<file path="config.mk">
export PLATFORM = asap7
export DESIGN_NAME = des_sbox_arbiter
export DESIGN_NICKNAME = d
export VERILOG_FILES = /design/src/rtl/des_sbox_arbiter.sv
export SDC_FILE = /design/constraint.sdc
export NUM_CORES = 1
export LEC_CHECK = 0
export BUFFER_PORTS_ARGS = -buffer_cell BUFx2_ASAP7_75t_R
export CORE_ASPECT_RATIO = 0.5
export CORE_MARGIN = 2.5
export CORE_UTILIZATION = 53
export CORNER = TC
export CTS_CLUSTER_DIAMETER = 20
export CTS_CLUSTER_SIZE = 20
export DETAILED_ROUTE_END_ITERATION = 7
export GPL_ROUTABILITY_DRIVEN = 0
export PLACE_DENSITY_LB_ADDON = 0.08
export SYNTH_ARGS = -nofsm -noshare
export SYNTH_HDL_FRONTEND = slang
export SYNTH_SLANG_ARGS = --single-unit
</file>
<file path="constraint.sdc">
# times in ps, capacitances in fF
create_clock -name clk -period 590 [get_ports clk]
set_input_delay 88.5 -clock clk [delete_from_list [all_inputs] [get_ports clk]]
set_output_delay 88.5 -clock clk [all_outputs]
set_load 2 [all_outputs]
</file>
<file path="src/rtl/des_sbox_arbiter.sv">
// Round-robin arbiter sharing one DES S-box bank between two round engines.
// Two-edge latency: accept -> stage-1 register -> per-requester response slot.
module des_sbox_arbiter #(
  parameter int unsigned TAG_W = 4
) (
  input  logic             clk,
  input  logic             n_rst,
  input  logic             clear,
  input  logic             req_valid_a,
  input  logic [47:0]      req_data_a,
  input  logic [TAG_W-1:0] req_tag_a,
  output logic             req_ready_a,
  input  logic             req_valid_b,
  input  logic [47:0]      req_data_b,
  input  logic [TAG_W-1:0] req_tag_b,
  output logic             req_ready_b,
  output logic [47:0]      sub_in,
  input  logic [31:0]      sub_out,
  output logic             rsp_valid_a,
  output logic [31:0]      rsp_data_a,
  output logic [TAG_W-1:0] rsp_tag_a,
  input  logic             rsp_ready_a,
  output logic             rsp_valid_b,
  output logic [31:0]      rsp_data_b,
  output logic [TAG_W-1:0] rsp_tag_b,
  input  logic             rsp_ready_b,
  output logic             busy
);

  localparam logic OwnerA = 1'b0;
  localparam logic OwnerB = 1'b1;

  logic             s1_valid_q, s1_valid_d;
  logic             s1_owner_q, s1_owner_d;
  logic [47:0]      s1_data_q, s1_data_d;
  logic [TAG_W-1:0] s1_tag_q, s1_tag_d;
  logic             last_grant_q, last_grant_d;
  logic             slot_a_valid_q, slot_a_valid_d;
  logic [31:0]      slot_a_data_q, slot_a_data_d;
  logic [TAG_W-1:0] slot_a_tag_q, slot_a_tag_d;
  logic             slot_b_valid_q, slot_b_valid_d;
  logic [31:0]      slot_b_data_q, slot_b_data_d;
  logic [TAG_W-1:0] slot_b_tag_q, slot_b_tag_d;
  logic             elig_a, elig_b, grant_a, grant_b;

  // A requester may not issue while its own word is in stage 1 or its slot is stuck.
  always_comb begin
    elig_a  = req_valid_a && !(s1_valid_q && s1_owner_q == OwnerA)
              && !(slot_a_valid_q && !rsp_ready_a);
    elig_b  = req_valid_b && !(s1_valid_q && s1_owner_q == OwnerB)
              && !(slot_b_valid_q && !rsp_ready_b);
    grant_a = 1'b0;
    grant_b = 1'b0;
    if (n_rst && !clear) begin
      if (elig_a && elig_b) begin
        grant_a = (last_grant_q == OwnerB);
        grant_b = (last_grant_q == OwnerA);
      end else begin
        grant_a = elig_a;
        grant_b = elig_b;
      end
    end
  end

  always_comb begin
    s1_valid_d     = grant_a | grant_b;
    s1_owner_d     = s1_owner_q;
    s1_data_d      = s1_data_q;
    s1_tag_d       = s1_tag_q;
    last_grant_d   = last_grant_q;
    slot_a_valid_d = slot_a_valid_q;
    slot_a_data_d  = slot_a_data_q;
    slot_a_tag_d   = slot_a_tag_q;
    slot_b_valid_d = slot_b_valid_q;
    slot_b_data_d  = slot_b_data_q;
    slot_b_tag_d   = slot_b_tag_q;

    if (grant_a) begin
      s1_owner_d   = OwnerA;
      s1_data_d    = req_data_a;
      s1_tag_d     = req_tag_a;
      last_grant_d = OwnerA;
    end else if (grant_b) begin
      s1_owner_d   = OwnerB;
      s1_data_d    = req_data_b;
      s1_tag_d     = req_tag_b;
      last_grant_d = OwnerB;
    end

    if (slot_a_valid_q && rsp_ready_a) slot_a_valid_d = 1'b0;
    if (slot_b_valid_q && rsp_ready_b) slot_b_valid_d = 1'b0;

    // A reload in the same edge as a pop takes priority.
    if (s1_valid_q && s1_owner_q == OwnerA) begin
      slot_a_valid_d = 1'b1;
      slot_a_data_d  = sub_out;
      slot_a_tag_d   = s1_tag_q;
    end
    if (s1_valid_q && s1_owner_q == OwnerB) begin
      slot_b_valid_d = 1'b1;
      slot_b_data_d  = sub_out;
      slot_b_tag_d   = s1_tag_q;
    end

    if (clear) begin
      s1_valid_d     = 1'b0;
      slot_a_valid_d = 1'b0;
      slot_b_valid_d = 1'b0;
    end
  end

  always_ff @(posedge clk or negedge n_rst) begin
    if (!n_rst) begin
      s1_valid_q     <= 1'b0;
      s1_owner_q     <= OwnerA;
      s1_data_q      <= '0;
      s1_tag_q       <= '0;
      last_grant_q   <= OwnerB;
      slot_a_valid_q <= 1'b0;
      slot_a_data_q  <= '0;
      slot_a_tag_q   <= '0;
      slot_b_valid_q <= 1'b0;
      slot_b_data_q  <= '0;
      slot_b_tag_q   <= '0;
    end else begin
      s1_valid_q     <= s1_valid_d;
      s1_owner_q     <= s1_owner_d;
      s1_data_q      <= s1_data_d;
      s1_tag_q       <= s1_tag_d;
      last_grant_q   <= last_grant_d;
      slot_a_valid_q <= slot_a_valid_d;
      slot_a_data_q  <= slot_a_data_d;
      slot_a_tag_q   <= slot_a_tag_d;
      slot_b_valid_q <= slot_b_valid_d;
      slot_b_data_q  <= slot_b_data_d;
      slot_b_tag_q   <= slot_b_tag_d;
    end
  end

  assign req_ready_a = grant_a;
  assign req_ready_b = grant_b;
  assign sub_in      = s1_data_q;
  assign rsp_valid_a = slot_a_valid_q;
  assign rsp_data_a  = slot_a_data_q;
  assign rsp_tag_a   = slot_a_tag_q;
  assign rsp_valid_b = slot_b_valid_q;
  assign rsp_data_b  = slot_b_data_q;
  assign rsp_tag_b   = slot_b_tag_q;
  assign busy        = s1_valid_q | slot_a_valid_q | slot_b_valid_q;

endmodule

</file>
==> out/summary.json, run 1 <==
{
  "avgSynthCellArea_um2": 0.160,
  "timing.final.crit_share": 0.681,
  "num_antenna_cells": 0,
  "drc": 0,
  "total_power_mw": 1.09,
  "fillerInstances": 788,
  "setup.worst_path.start_class": "flop",
  "finalSetupTns_ps": 0,
  "m2_layer_wirelength_in_the_final_routing_um": 648,
  "grt_use_total": 0.0909,
  "cp.arrival_ps": 313,
  "timing.critical_path.cells": "OA221x2, NAND3x1, AO21x2, INVx1, BUFx2",
  "sequentialPowerShare": 0.393,
  "place.port_buffers": 267,
  "hpwl_mm": 1.87,
  "regArea_um2": 48.9,
  "endpoint_kind": "output port",
  "cts_sinks": 129,
  "grt_setup_unrepaired": "false",
  "clock_path_buffers": 2,
  "floorplan.die_area_um2": 309,
  "min_path_type": "primary input to asynchronous set/reset pin",
  "actual_transition_at_the_worst_max_transition_pin_ps": 283,
  "number_of_pins_with_negative_max_slew_slack_in_the_final_report": 0,
  "compound_cell_area_share_of_the_yosys_netlist": 0.203,
  "clockRootBuffer": "BUFx4",
  "slowest_stage_cell_crit_path": "DFFASRHQNx1",
  "post_cts_hold_buffer_count": 0,
  "p_comb_frac": 0.361,
  "overflow": 0,
  "layout-drive-gt1-share": 0.410,
  "crit_fanout": 9,
  "htreeDepth": 4,
  "detailedRoute.firstPassIterationCount": 4,
  "yosysWarnings": 1,
  "static-leakage-power_nw": 72.1,
  "internal-power_mw": 0.721,
  "worstSkewPairLatency_ps": 81,
  "vias": 6346,
  "crit_required_ps": 501,
  "routed_via_density": 6.54,
  "clkTransAtPathRegs_ps": 15,
  "num_rows": 31,
  "cell_area_after_synthesis_um2": 81.2,
  "clock_skew_ps": 4.86,
  "p_sw_mw": 0.365,
  "drtAntennaViolNets": 0,
  "critPathMaxStageDelay_ps": 90,
  "placedInstanceArea_um2": 106,
  "fin_area_um2": 112,
  "grt_first_pass_wirelength_mm": 3.49,
  "synthAdderAreaFrac": 0,
  "wl_m3_um": 931,
  "detailroute.wirelength.m4_um": 468,
  "ioPinCount": 268,
  "post_synth_xor_area_fraction": 0,
  "area_of_combinational_cells_with_multiple_inputs_um2": 24.0,
  "setup_violations": 0,
  "status": "completed",
  "maximum_number_of_pins_on_one_net_before_global_route_repair": 97,
  "post_synth_and_or_nand_nor_area_fraction": 0.0929,
  "post-cts-setup-buffers": 0,
  "layout-area-overhead-vs-synth_pct": 37.4,
  "period_minus_ws_final_ps": 402,
  "power.share.clock": 0.246,
  "post_synth_cell_types": 22,
  "routed_wl_per_cell_um": 2.44,
  "power.density_nw_per_um2": 9740,
  "main_combinational_cell_family_by_area_after_synthesis": "compound AO/OA/AOI/OAI gates",
  "core_um2": 146,
  "cap_viol_max_count": 0,
  "first_global_vias": 6151,
  "floorplan.die.width_um": 22.5,
  "clock.fmax_mhz": 2490,
  "finish.net_count": 1039,
  "slew-limit-headroom": 0.115,
  "cts_tree": "done",
  "yosysSeqAreaShare": 0.602,
  "first_iter_violations": 258,
  "totalWireLength_mm": 2.37,
  "numCtsBuffers": 17,
  "ctsResizeCount": 0,
  "die-height_um": 13.8,
  "initial_core_util": 0.556,
  "synth_seq_cells": 129,
  "timing.final.hold_violations": 0,
  "share_of_total_power_consumed_by_net_switching": 0.336,
  "peak_vdd_ir_mv": 3.14,
  "critical_path_class": "flop to output port",
  "synthCells": 507
}
stage by stage:
stage | hold WS (ps) | std cells | utilization | worst slack [ps]
6_report | 16.3 | 971 | 0.764 | 188
2_1_floorplan | 61.7 | 635 | - | 270
3_3_place_gp | 64.7 | 939 | 0.727 | 218
3_5_place_dp | 64.6 | 939 | 0.727 | 217
5_1_grt | 13.9 | 971 | 0.764 | 178
4_1_cts | 18.0 | 971 | 0.764 | 188
cell usage in the layout, fill, tap and decap left out, drive strengths merged:
| cell | count |
|---|---|
| OA21 | 11 |
| AOI21 | 1 |
| OR3 | 4 |
| OR2 | 1 |
| OA221 | 1 |
| CKINVDC | 1 |
| TIEHI | 129 |
| BUF | 292 |
| OA222 | 52 |
| NAND3 | 2 |
| AO21 | 66 |
| AND3 | 2 |
| AND2 | 1 |
| DFFASRHQN | 129 |
| OA211 | 1 |
| NAND2 | 5 |
| NOR2 | 68 |
| INV | 143 |
worst paths after layout:
kind	startpoint	depth (start not counted)	slack, ps	end
hold / removal	n_rst	1	16	rsp_data_a[19]$_DFFE_PN0P_
min in group clk	sub_out[7]	2	27	rsp_data_b[7]$_DFFE_PN0P_
hold reg to reg	last_grant_q$_DFFE_PN1P_	1	64	last_grant_q$_DFFE_PN1P_
setup reg to reg	s1_valid_q$_DFF_PN0_	5	241	s1_tag_q[0]$_DFFE_PN0P_
max in group asynchronous	n_rst	2	397	sub_in[8]$_DFFE_PN0P_
setup / recovery	s1_valid_q$_DFF_PN0_	5	188	req_ready_b
power groups by stage:
stage	combinational [mW]	clock, mW	sequential, mW
2_1_floorplan	0.249	0	0.425
3_3_place_gp	0.395	0	0.429
3_5_place_dp	0.398	0	0.431
4_1_cts	0.400	0.269	0.427
5_1_grt	0.417	0.278	0.432
6_report	0.392	0.268	0.427
cell families (layout without fill, tap and decap cells):
kind of cell,after synthesis,after routing
AND/OR/NAND/NOR,83,83
flip-flops,129,129
other,1,129
buffers and inverters,162,436
AO/OA/AOI/OAI,132,132
sequential cells by signal, summed over array words and instances, names as in the netlist:
name          flops
rsp_valid_a       1
rsp_valid_b       1
last_grant_q      1
s1_tag_q          4
rsp_data_b       32
s1_valid_q        1
sub_in           48
rsp_data_a       32
s1_owner_q        1
rsp_tag_a         4
rsp_tag_b         4
critical path, delay by kind of cell, from the launching register on:
| kind | cells | cell delay, ps |
|---|---|---|
| compound gates | 2 | 81 |
| buf+inv | 2 | 35 |
| flops | 1 | 90 |
| simple gates | 1 | 24 |
cell type report:
type / instances / share of cell area
tap: 62 / 0.0162
timing repair buffer: 272 / 0.180
inverter: 132 / 0.0518
multi-input combinational: 215 / 0.215
sequential: 129 / 0.438
clock inverter: 12 / 0.0124
tie: 129 / 0.0506
clock buffer: 20 / 0.0357
layer usage:
metal / share of wire / vias to the layer above / global-route usage
M1: - / 2316 / -
M3: 0.39 / 542 / 0.147
M6: 0.0025 / 0 / 0.00195
M5: 0.13 / 12 / 0.0747
M2: 0.27 / 3282 / 0.153
M7: 0 / - / 0
M4: 0.20 / 194 / 0.0847
cells in the mapped netlist:
library cell  instances  area (um2)
OA222x2              52        9.10
INVx1               132        5.77
NOR2x1               68        5.95
AO21x1               65        5.69
OR3x1                 4       0.350
TIEHIx1               1      0.0437
OR2x2                 1      0.0875
NAND3x2               1       0.292
OA21x2               11        1.12
BUFx3                 9       0.787
AOI21x1               1       0.117
AND2x2                1      0.0875
OA221x2               1       0.233
BUFx2                19        1.39
DFFASRHQNx1         129        48.9
BUFx6f                1       0.146
AND3x1                2       0.175
OA211x2               1       0.117
AO21x2                1       0.102
BUFx4f                1       0.117
NAND2x1               5       0.437
NAND3x1               1       0.160
Power figures use the tool's default switching activity.
==> run 2: changes to the inputs <==
--- a/config.mk
+++ b/config.mk
@@ -8,7 +8,7 @@
 export BUFFER_PORTS_ARGS = -buffer_cell BUFx2_ASAP7_75t_R
 export CORE_ASPECT_RATIO = 0.5
 export CORE_MARGIN = 2.5
-export CORE_UTILIZATION = 53
+export CORE_UTILIZATION = 50
 export CORNER = TC
 export CTS_CLUSTER_DIAMETER = 20
 export CTS_CLUSTER_SIZE = 20
==> constraint.sdc (replaced) <==
# times in ps, capacitances in fF
create_clock -name clk -period 380 [get_ports clk]
set_input_delay 57 -clock clk [delete_from_list [all_inputs] [get_ports clk]]
set_output_delay 57 -clock clk [all_outputs]
set_load 2 [all_outputs]
==> out/summary.json, run 2 (same netlist as run 1, synthesis figures left out) <==
{
  "drc": {"value": 0, "change": "unchanged"},
  "htreeDepth": {"value": 4, "change": "unchanged"},
  "overflow": {"value": 0, "change": "unchanged"},
  "crit_fanout": {"value": 7, "change": "-2"},
  "clock.fmax_mhz": 2770,
  "place.port_buffers": {"value": 267, "change": "unchanged"},
  "use_m2": {"value": 0.163, "change": "+0.0106"},
  "crit_top_cell": "INVx1",
  "clock_path_buffers": {"value": 2, "change": "unchanged"},
  "peak_vdd_ir": {"value": 4.49, "unit": "mV", "change": "+43%"},
  "vias": {"value": 7181, "change": "+13%"},
  "actual_transition_at_the_worst_max_transition_pin": {"value": 165, "unit": "ps", "change": "-118 ps"},
  "slowest_stage_cell_crit_path": "DFFASRHQNx1",
  "grt_setup_unrepaired": "false",
  "number_of_pins_with_negative_max_slew_slack_in_the_final_report": {"value": 0, "change": "unchanged"},
  "hold-path-endpoint": "rsp_valid_a$_DFFE_PN0P_",
  "core": {"value": 155, "unit": "um2", "change": "+6.1%"},
  "worst_slack": {"value": 19.5, "unit": "ps", "change": "-169 ps"},
  "min_path_type": "primary input to flop",
  "grt_use_total": {"value": 0.0934, "change": "+0.00247"},
  "hpwl": {"value": 1.88, "unit": "mm", "change": "+0.51%"},
  "r2r_path_end": "sub_in[44]$_DFFE_PN0P_",
  "preCtsSetupSlack": {"value": 49.7, "unit": "ps", "change": "-167 ps"},
  "critical_path_class": "flop to output port",
  "maximum_number_of_pins_on_one_net_before_global_route_repair": {"value": 95, "change": "-2.1%"},
  "worstHoldPathCells": 3,
  "floorplan.die_area": {"value": 322, "unit": "um2", "change": "+4.2%"},
  "status": "completed",
  "initial_core_util": {"value": 0.524, "change": "-0.0320"},
  "num_rows": {"value": 32, "change": "+3.2%"},
  "period_minus_ws_final_ps": 361,
  "critPathMaxStageDelay": {"value": 67, "unit": "ps", "change": "-22 ps"},
  "first_iter_violations": {"value": 186, "change": "-28%"},
  "grt_use_m4": {"value": 0.0749, "change": "-0.00981"},
  "setup.worst_path.start": "s1_owner_q$_DFFE_PN0P_",
  "layout_commonest_cell": "BUFx2",
  "clkTransAtPathRegs": {"value": 15, "unit": "ps", "change": "about the same"},
  "layout-drive-gt1-share": {"value": 0.491, "change": "+0.0806"},
  "drtAntennaViolNets": {"value": 0, "change": "unchanged"},
  "ioPinCount": {"value": 268, "change": "unchanged"},
  "crit_required": {"value": 323, "unit": "ps", "change": "-178 ps"},
  "layout-area-overhead-vs-synth_pct": 50.1,
  "worstSkewPairLatency": {"value": 84, "unit": "ps", "change": "+3 ps"},
  "static-leakage-power": {"value": 82.7, "unit": "nW", "change": "+15%"},
  "number_of_flip_flops_in_the_largest_register": {"value": 48, "change": "unchanged"},
  "cap_viol_max_count": {"value": 0, "change": "unchanged"},
  "slew-limit-headroom": {"value": 0.485, "change": "+0.370"},
  "finalSetupTns": {"value": 0, "unit": "ps", "change": "unchanged"},
  "totalWireLength": {"value": 2.54, "unit": "mm", "change": "+7.2%"},
  "power.density": {"value": 14200, "unit": "nW/um2", "change": "+46%"},
  "detailedRoute.firstPassIterationCount": {"value": 4, "change": "unchanged"},
  "timing.final.crit_share": 0.949,
  "cp.arrival": {"value": 304, "unit": "ps", "change": "-10 ps"},
  "rrSetupSlack": {"value": 27, "unit": "ps", "change": "-213 ps"},
  "setup.worst_path.start_class": "flop",
  "first_global_vias": {"value": 6738, "change": "+9.5%"},
  "grtUsagem3": {"value": 0.174, "change": "+0.0268"},
  "setup_violations": {"value": 0, "change": "unchanged"},
  "ctsResizeCount": {"value": 0, "change": "unchanged"},
  "num_antenna_cells": {"value": 0, "change": "unchanged"},
  "cts_tree": "done",
  "numCtsBuffers": {"value": 17, "change": "unchanged"},
  "most-common-layout-cells": "BUFx2 (405), INVx1 (132), DFFASRHQNx1 (129), TIEHIx1 (129), NOR2x1 (68)",
  "clockRootBuffer": "BUFx4",
  "global_route.peak_usage_layer": "M3",
  "timing.critical_path.cells": "INVx1, OA211x2, AO21x2, INVx1, BUFx2",
  "floorplan.die.width": {"value": 23.0, "unit": "um", "change": "+2.3%"},
  "routed_via_density": {"value": 6.43, "change": "-1.6%"},
  "endpoint_kind": "output port",
  "finish.net_count": {"value": 1184, "change": "+14%"},
  "die-height": {"value": 14.0, "unit": "um", "change": "+1.9%"},
  "holdCritStartpoint": "rsp_ready_a",
  "routed_wl_per_cell": {"value": 2.28, "unit": "um", "change": "-6.8%"},
  "grt_first_pass_wirelength": {"value": 3.78, "unit": "mm", "change": "+8.2%"},
  "clock_skew": {"value": 7.29, "unit": "ps", "change": "+2.43 ps"},
  "cts_sinks": {"value": 129, "change": "unchanged"},
  "timing.final.hold_violations": {"value": 0, "change": "unchanged"},
  "r2r_start": "s1_owner_q$_DFFE_PN0P_",
  "worst_r2r_path_depth": {"value": 6, "change": "+1"}
}
run 2: cell types whose count changed in the layout (fill, tap and decap cells not counted):
cell	delta
INVx4	-2
BUFx3	+5
BUFx6f	+2
INVx3	+3
BUFx2	+139
INVx5	+1
INVx6	-2
CKINVDCx5p33	-1
BUFx10	-1
run 2: how the worst max path moves through the flow:
stage,end,slack [ps],depth (start not counted)
after floorplan,req_ready_a,106,5
after global placement,sub_in[43]$_DFFE_PN0P_,52,5
after detailed placement,sub_in[42]$_DFFE_PN0P_,50,5
after CTS,req_ready_b,19,5
after global routing,req_ready_b,9,5
final,req_ready_b,19,5
run 2: per-layer routing:
| layer | vias to the layer above | part of all wire | routed length [um] |
|---|---|---|---|
| M1 | 2605 | - | - |
| M2 | 3651 | 0.27 | 698 |
| M3 | 715 | 0.44 | 1120 |
| M4 | 204 | 0.19 | 474 |
| M5 | 6 | 0.099 | 253 |
| M6 | 0 | 0 | 0 |
| M7 | - | 0 | 0 |
run 2: stage by stage:
step	util	hold slack, ps	power [mW]	instance area (um2)	instances
2_1_floorplan	-	30.3	1.05	86.8	635
3_3_place_gp	0.689	64.7	1.28	107	946
3_5_place_dp	0.689	64.9	1.29	107	946
4_1_cts	0.784	0.193	1.73	121	1111
5_1_grt	0.787	1.50	1.79	122	1117
6_report	0.787	5.41	1.73	122	1117
run 2: final cells by class:
cell class                 instances  area, um2
sequential                       129       48.9
timing repair buffer             417       30.8
multi-input combinational        215       24.0
clock buffer                      20       3.85
fill                             739       33.1
tie                              129       5.64
inverter                         132       5.77
tap                               64       1.87
clock inverter                    11      0.977
run 2: report_power, final:
group / internal (mW) / leakage [nW] / switching (mW)
Sequential: 0.578 / 23.0 / 0.0836
Clock: 0.222 / 6.86 / 0.174
Combinational: 0.349 / 52.9 / 0.321
Total: 1.15 / 82.7 / 0.579
run 2: repair_timing:
item | in CTS | in global routing
endpoints found under the hold margin | 134 | 6
setup buffers | 2 | 0
hold buffers | 132 | 6
endpoints found under the setup margin | 1 | 0
run 2: worst max-delay path, delay by kind of cell, from the launching register on:
family / cells / cell delay, ps
AOI/OAI and AO/OA: 2 / 81
buffers and inverters: 3 / 69
DFF: 1 / 67
==> run 3: changes to the inputs <==
--- a/config.mk
+++ b/config.mk
@@ -14,7 +14,7 @@
 export CTS_CLUSTER_SIZE = 20
 export DETAILED_ROUTE_END_ITERATION = 7
 export GPL_ROUTABILITY_DRIVEN = 0
-export PLACE_DENSITY_LB_ADDON = 0.08
+export PLACE_DENSITY = 0.83
 export SYNTH_ARGS = -nofsm -noshare
 export SYNTH_HDL_FRONTEND = slang
 export SYNTH_SLANG_ARGS = --single-unit
==> out/summary.json, run 3 (same netlist as run 1, synthesis figures left out) <==
{
  "num_antenna_cells": {"value": 0, "change": "unchanged"},
  "vias": {"value": 7329, "change": "+2.1%"},
  "clock.fmax": {"value": 2670, "unit": "MHz", "change": "-3.8%"},
  "setup_violations": {"value": 0, "change": "unchanged"},
  "first_global_vias": {"value": 6573, "change": "-2.4%"},
  "num_rows": {"value": 32, "change": "unchanged"},
  "number_of_flip_flops_in_the_largest_register": {"value": 48, "change": "unchanged"},
  "slew-limit-headroom": {"value": 0.412, "change": "-0.0736"},
  "grt_use_total": {"value": 0.0908, "change": "-0.00261"},
  "min_path_type": "primary input to flop",
  "crit_required": {"value": 323, "unit": "ps", "change": "about the same"},
  "timing.critical_path.cells": "INVx2, OA211x2, AO21x2, INVx1, BUFx2",
  "critical_path_class": "flop to output port",
  "layout-drive-gt1-share": {"value": 0.487, "change": "-0.00390"},
  "critPathTopFamily": "compound AO/OA/AOI/OAI gates",
  "buffers_and_inverters_on_the_worst_path": {"value": 3, "change": "unchanged"},
  "totalWireLength": {"value": 2.67, "unit": "mm", "change": "+5.1%"},
  "peak_vdd_ir": {"value": 5.50, "unit": "mV", "change": "+23%"},
  "clock_path_buffers": {"value": 2, "change": "unchanged"},
  "timing.final.hold_violations": {"value": 0, "change": "unchanged"},
  "overflow": {"value": 0, "change": "unchanged"},
  "sequentialPowerShare": {"value": 0.385, "change": "+0.002"},
  "floorplan.die_area": {"value": 322, "unit": "um2", "change": "unchanged"},
  "first_iter_violations": {"value": 152, "change": "-18%"},
  "clockRootBuffer": "BUFx4",
  "core": {"value": 155, "unit": "um2", "change": "unchanged"},
  "layout_commonest_cell": "BUFx2",
  "die-height": {"value": 14.0, "unit": "um", "change": "unchanged"},
  "holdCritStartpoint": "req_data_b[17]",
  "p_comb_frac": {"value": 0.381, "change": "-0.007"},
  "cts_sinks": {"value": 129, "change": "unchanged"},
  "setup.worst_path.start": "s1_owner_q$_DFFE_PN0P_",
  "layout-area-overhead-vs-synth_pct": 50.0,
  "worstSkewPairLatency": {"value": 82, "unit": "ps", "change": "-3 ps"},
  "finish.net_count": {"value": 1175, "change": "-0.76%"},
  "p_sw": {"value": 0.591, "unit": "mW", "change": "+2.1%"},
  "most-common-layout-cells": "BUFx2 (395), INVx1 (131), DFFASRHQNx1 (129), TIEHIx1 (129), NOR2x1 (68)",
  "period_minus_ws_final": {"value": 375, "unit": "ps", "change": "+14.2 ps"},
  "static-leakage-power": {"value": 82.3, "unit": "nW", "change": "-0.49%"},
  "place.port_buffers": {"value": 267, "change": "unchanged"},
  "numCtsBuffers": {"value": 17, "change": "unchanged"},
  "internal-power": {"value": 1.14, "unit": "mW", "change": "-1.2%"},
  "ioPinCount": {"value": 268, "change": "unchanged"},
  "power.share.clock": {"value": 0.234, "change": "+0.005"},
  "cap_viol_max_count": {"value": 0, "change": "unchanged"},
  "hpwl": {"value": 1.91, "unit": "mm", "change": "+1.8%"},
  "clock_skew": {"value": 5.19, "unit": "ps", "change": "-2.10 ps"},
  "r2r_start": "s1_owner_q$_DFFE_PN0P_",
  "grt_first_pass_wirelength": {"value": 3.69, "unit": "mm", "change": "-2.4%"},
  "total_power": {"value": 1.73, "unit": "mW", "change": "-0.11%"},
  "setup.worst_path.start_class": "flop",
  "cp.arrival": {"value": 318, "unit": "ps", "change": "+14 ps"},
  "maximum_number_of_pins_on_one_net_before_global_route_repair": {"value": 74, "change": "-22%"},
  "htreeDepth": {"value": 4, "change": "unchanged"},
  "cts_tree": "done",
  "routed_wl_per_cell": {"value": 2.41, "unit": "um", "change": "+5.8%"},
  "crit_fanout": {"value": 8, "change": "+1"},
  "power.density": {"value": 14200, "unit": "nW/um2", "change": "about the same"},
  "final_core_utilization": {"value": 0.786, "change": "-0.000847"},
  "initial_core_util": {"value": 0.524, "change": "unchanged"},
  "share_of_total_power_consumed_by_net_switching": {"value": 0.342, "change": "+0.00745"},
  "drc": {"value": 0, "change": "unchanged"},
  "clkTransAtPathRegs": {"value": 16, "unit": "ps", "change": "about the same"},
  "timing.final.crit_share": {"value": 0.986, "change": "+0.0374"},
  "routed_via_density": {"value": 6.61, "change": "+2.8%"},
  "drtAntennaViolNets": {"value": 0, "change": "unchanged"},
  "detailedRoute.firstPassIterationCount": {"value": 4, "change": "unchanged"},
  "actual_transition_at_the_worst_max_transition_pin": {"value": 188, "unit": "ps", "change": "+23.6 ps"},
  "number_of_pins_with_negative_max_slew_slack_in_the_final_report": {"value": 0, "change": "unchanged"},
  "slowest_stage_cell_crit_path": "DFFASRHQNx1",
  "endpoint_kind": "output port",
  "status": "completed",
  "floorplan.die.width": {"value": 23.0, "unit": "um", "change": "unchanged"},
  "critPathMaxStageDelay": {"value": 72, "unit": "ps", "change": "+4 ps"}
}
[run 3: cell count changes in the layout (fill, tap and decap cells not counted), sizes merged]
cell and change:
CKINVDC +1, NAND3 +1, BUF -11, INV +1
[run 3: what timing repair did]
item	CTS	global route
endpoints found under the setup margin	1	2
setup buffers	0	1
pin swaps	1	0
gates cloned	1	0
resized for setup	0	1
endpoints found under the hold margin	94	47
hold buffers	66	63
[run 3: power by group through the flow]
stage	logic [mW]	registers [mW]	clock network, mW
global route	0.693	0.672	0.419
floorplan	0.386	0.660	0
global placement	0.613	0.667	0
CTS	0.638	0.663	0.406
detailed placement	0.621	0.670	0
finish	0.658	0.664	0.404
[run 3: area by class of cell]
| type | instances | area (um2) |
|---|---|---|
| inverters | 132 | 5.79 |
| clock inverters | 13 | 1.46 |
| multi-input cells | 216 | 24.2 |
| well taps | 64 | 1.87 |
| repair buffers | 407 | 30.1 |
| fillers | 691 | 33.2 |
| tie cells | 129 | 5.64 |
| clock buffers | 19 | 3.75 |
| flip-flops and latches | 129 | 48.9 |
[run 3: metrics by stage]
stage | TNS, ps | worst slack (ps) | instance area, um2 | hold WS, ps | instances
final | 0 | 5.29 | 122 | 2.63 | 1109
after detailed placement | 0 | 51.2 | 107 | 65.2 | 946
after CTS | 0 | 1.74 | 117 | 0.00924 | 1045
after global placement | 0 | 58.2 | 107 | 64.1 | 946
after floorplan | 0 | 106 | 86.8 | 30.3 | 635
after global routing | -1.31 | -1.31 | 122 | -0.0859 | 1109
[run 3: layer usage]
layer,share of wire,wire length (um),GRT usage
M7,0,0,0
M6,0,0,0
M5,0.12,326,0.0620
M4,0.13,356,0.0464
M3,0.49,1320,0.192
M2,0.25,671,0.147
[run 3: path summary, 6_finish.rpt]
kind / endpoint / slack [ps] / depth (start not counted)
setup / recovery: req_ready_b / 5 / 5
hold / removal: sub_in[17]$_DFFE_PN0P_ / 3 / 2
setup reg to reg: sub_in[42]$_DFFE_PN0P_ / 30 / 6
hold reg to reg: last_grant_q$_DFFE_PN1P_ / 67 / 1
max in group asynchronous: sub_in[43]$_DFFE_PN0P_ / 213 / 3
min in group asynchronous: rsp_data_a[19]$_DFFE_PN0P_ / 20 / 2
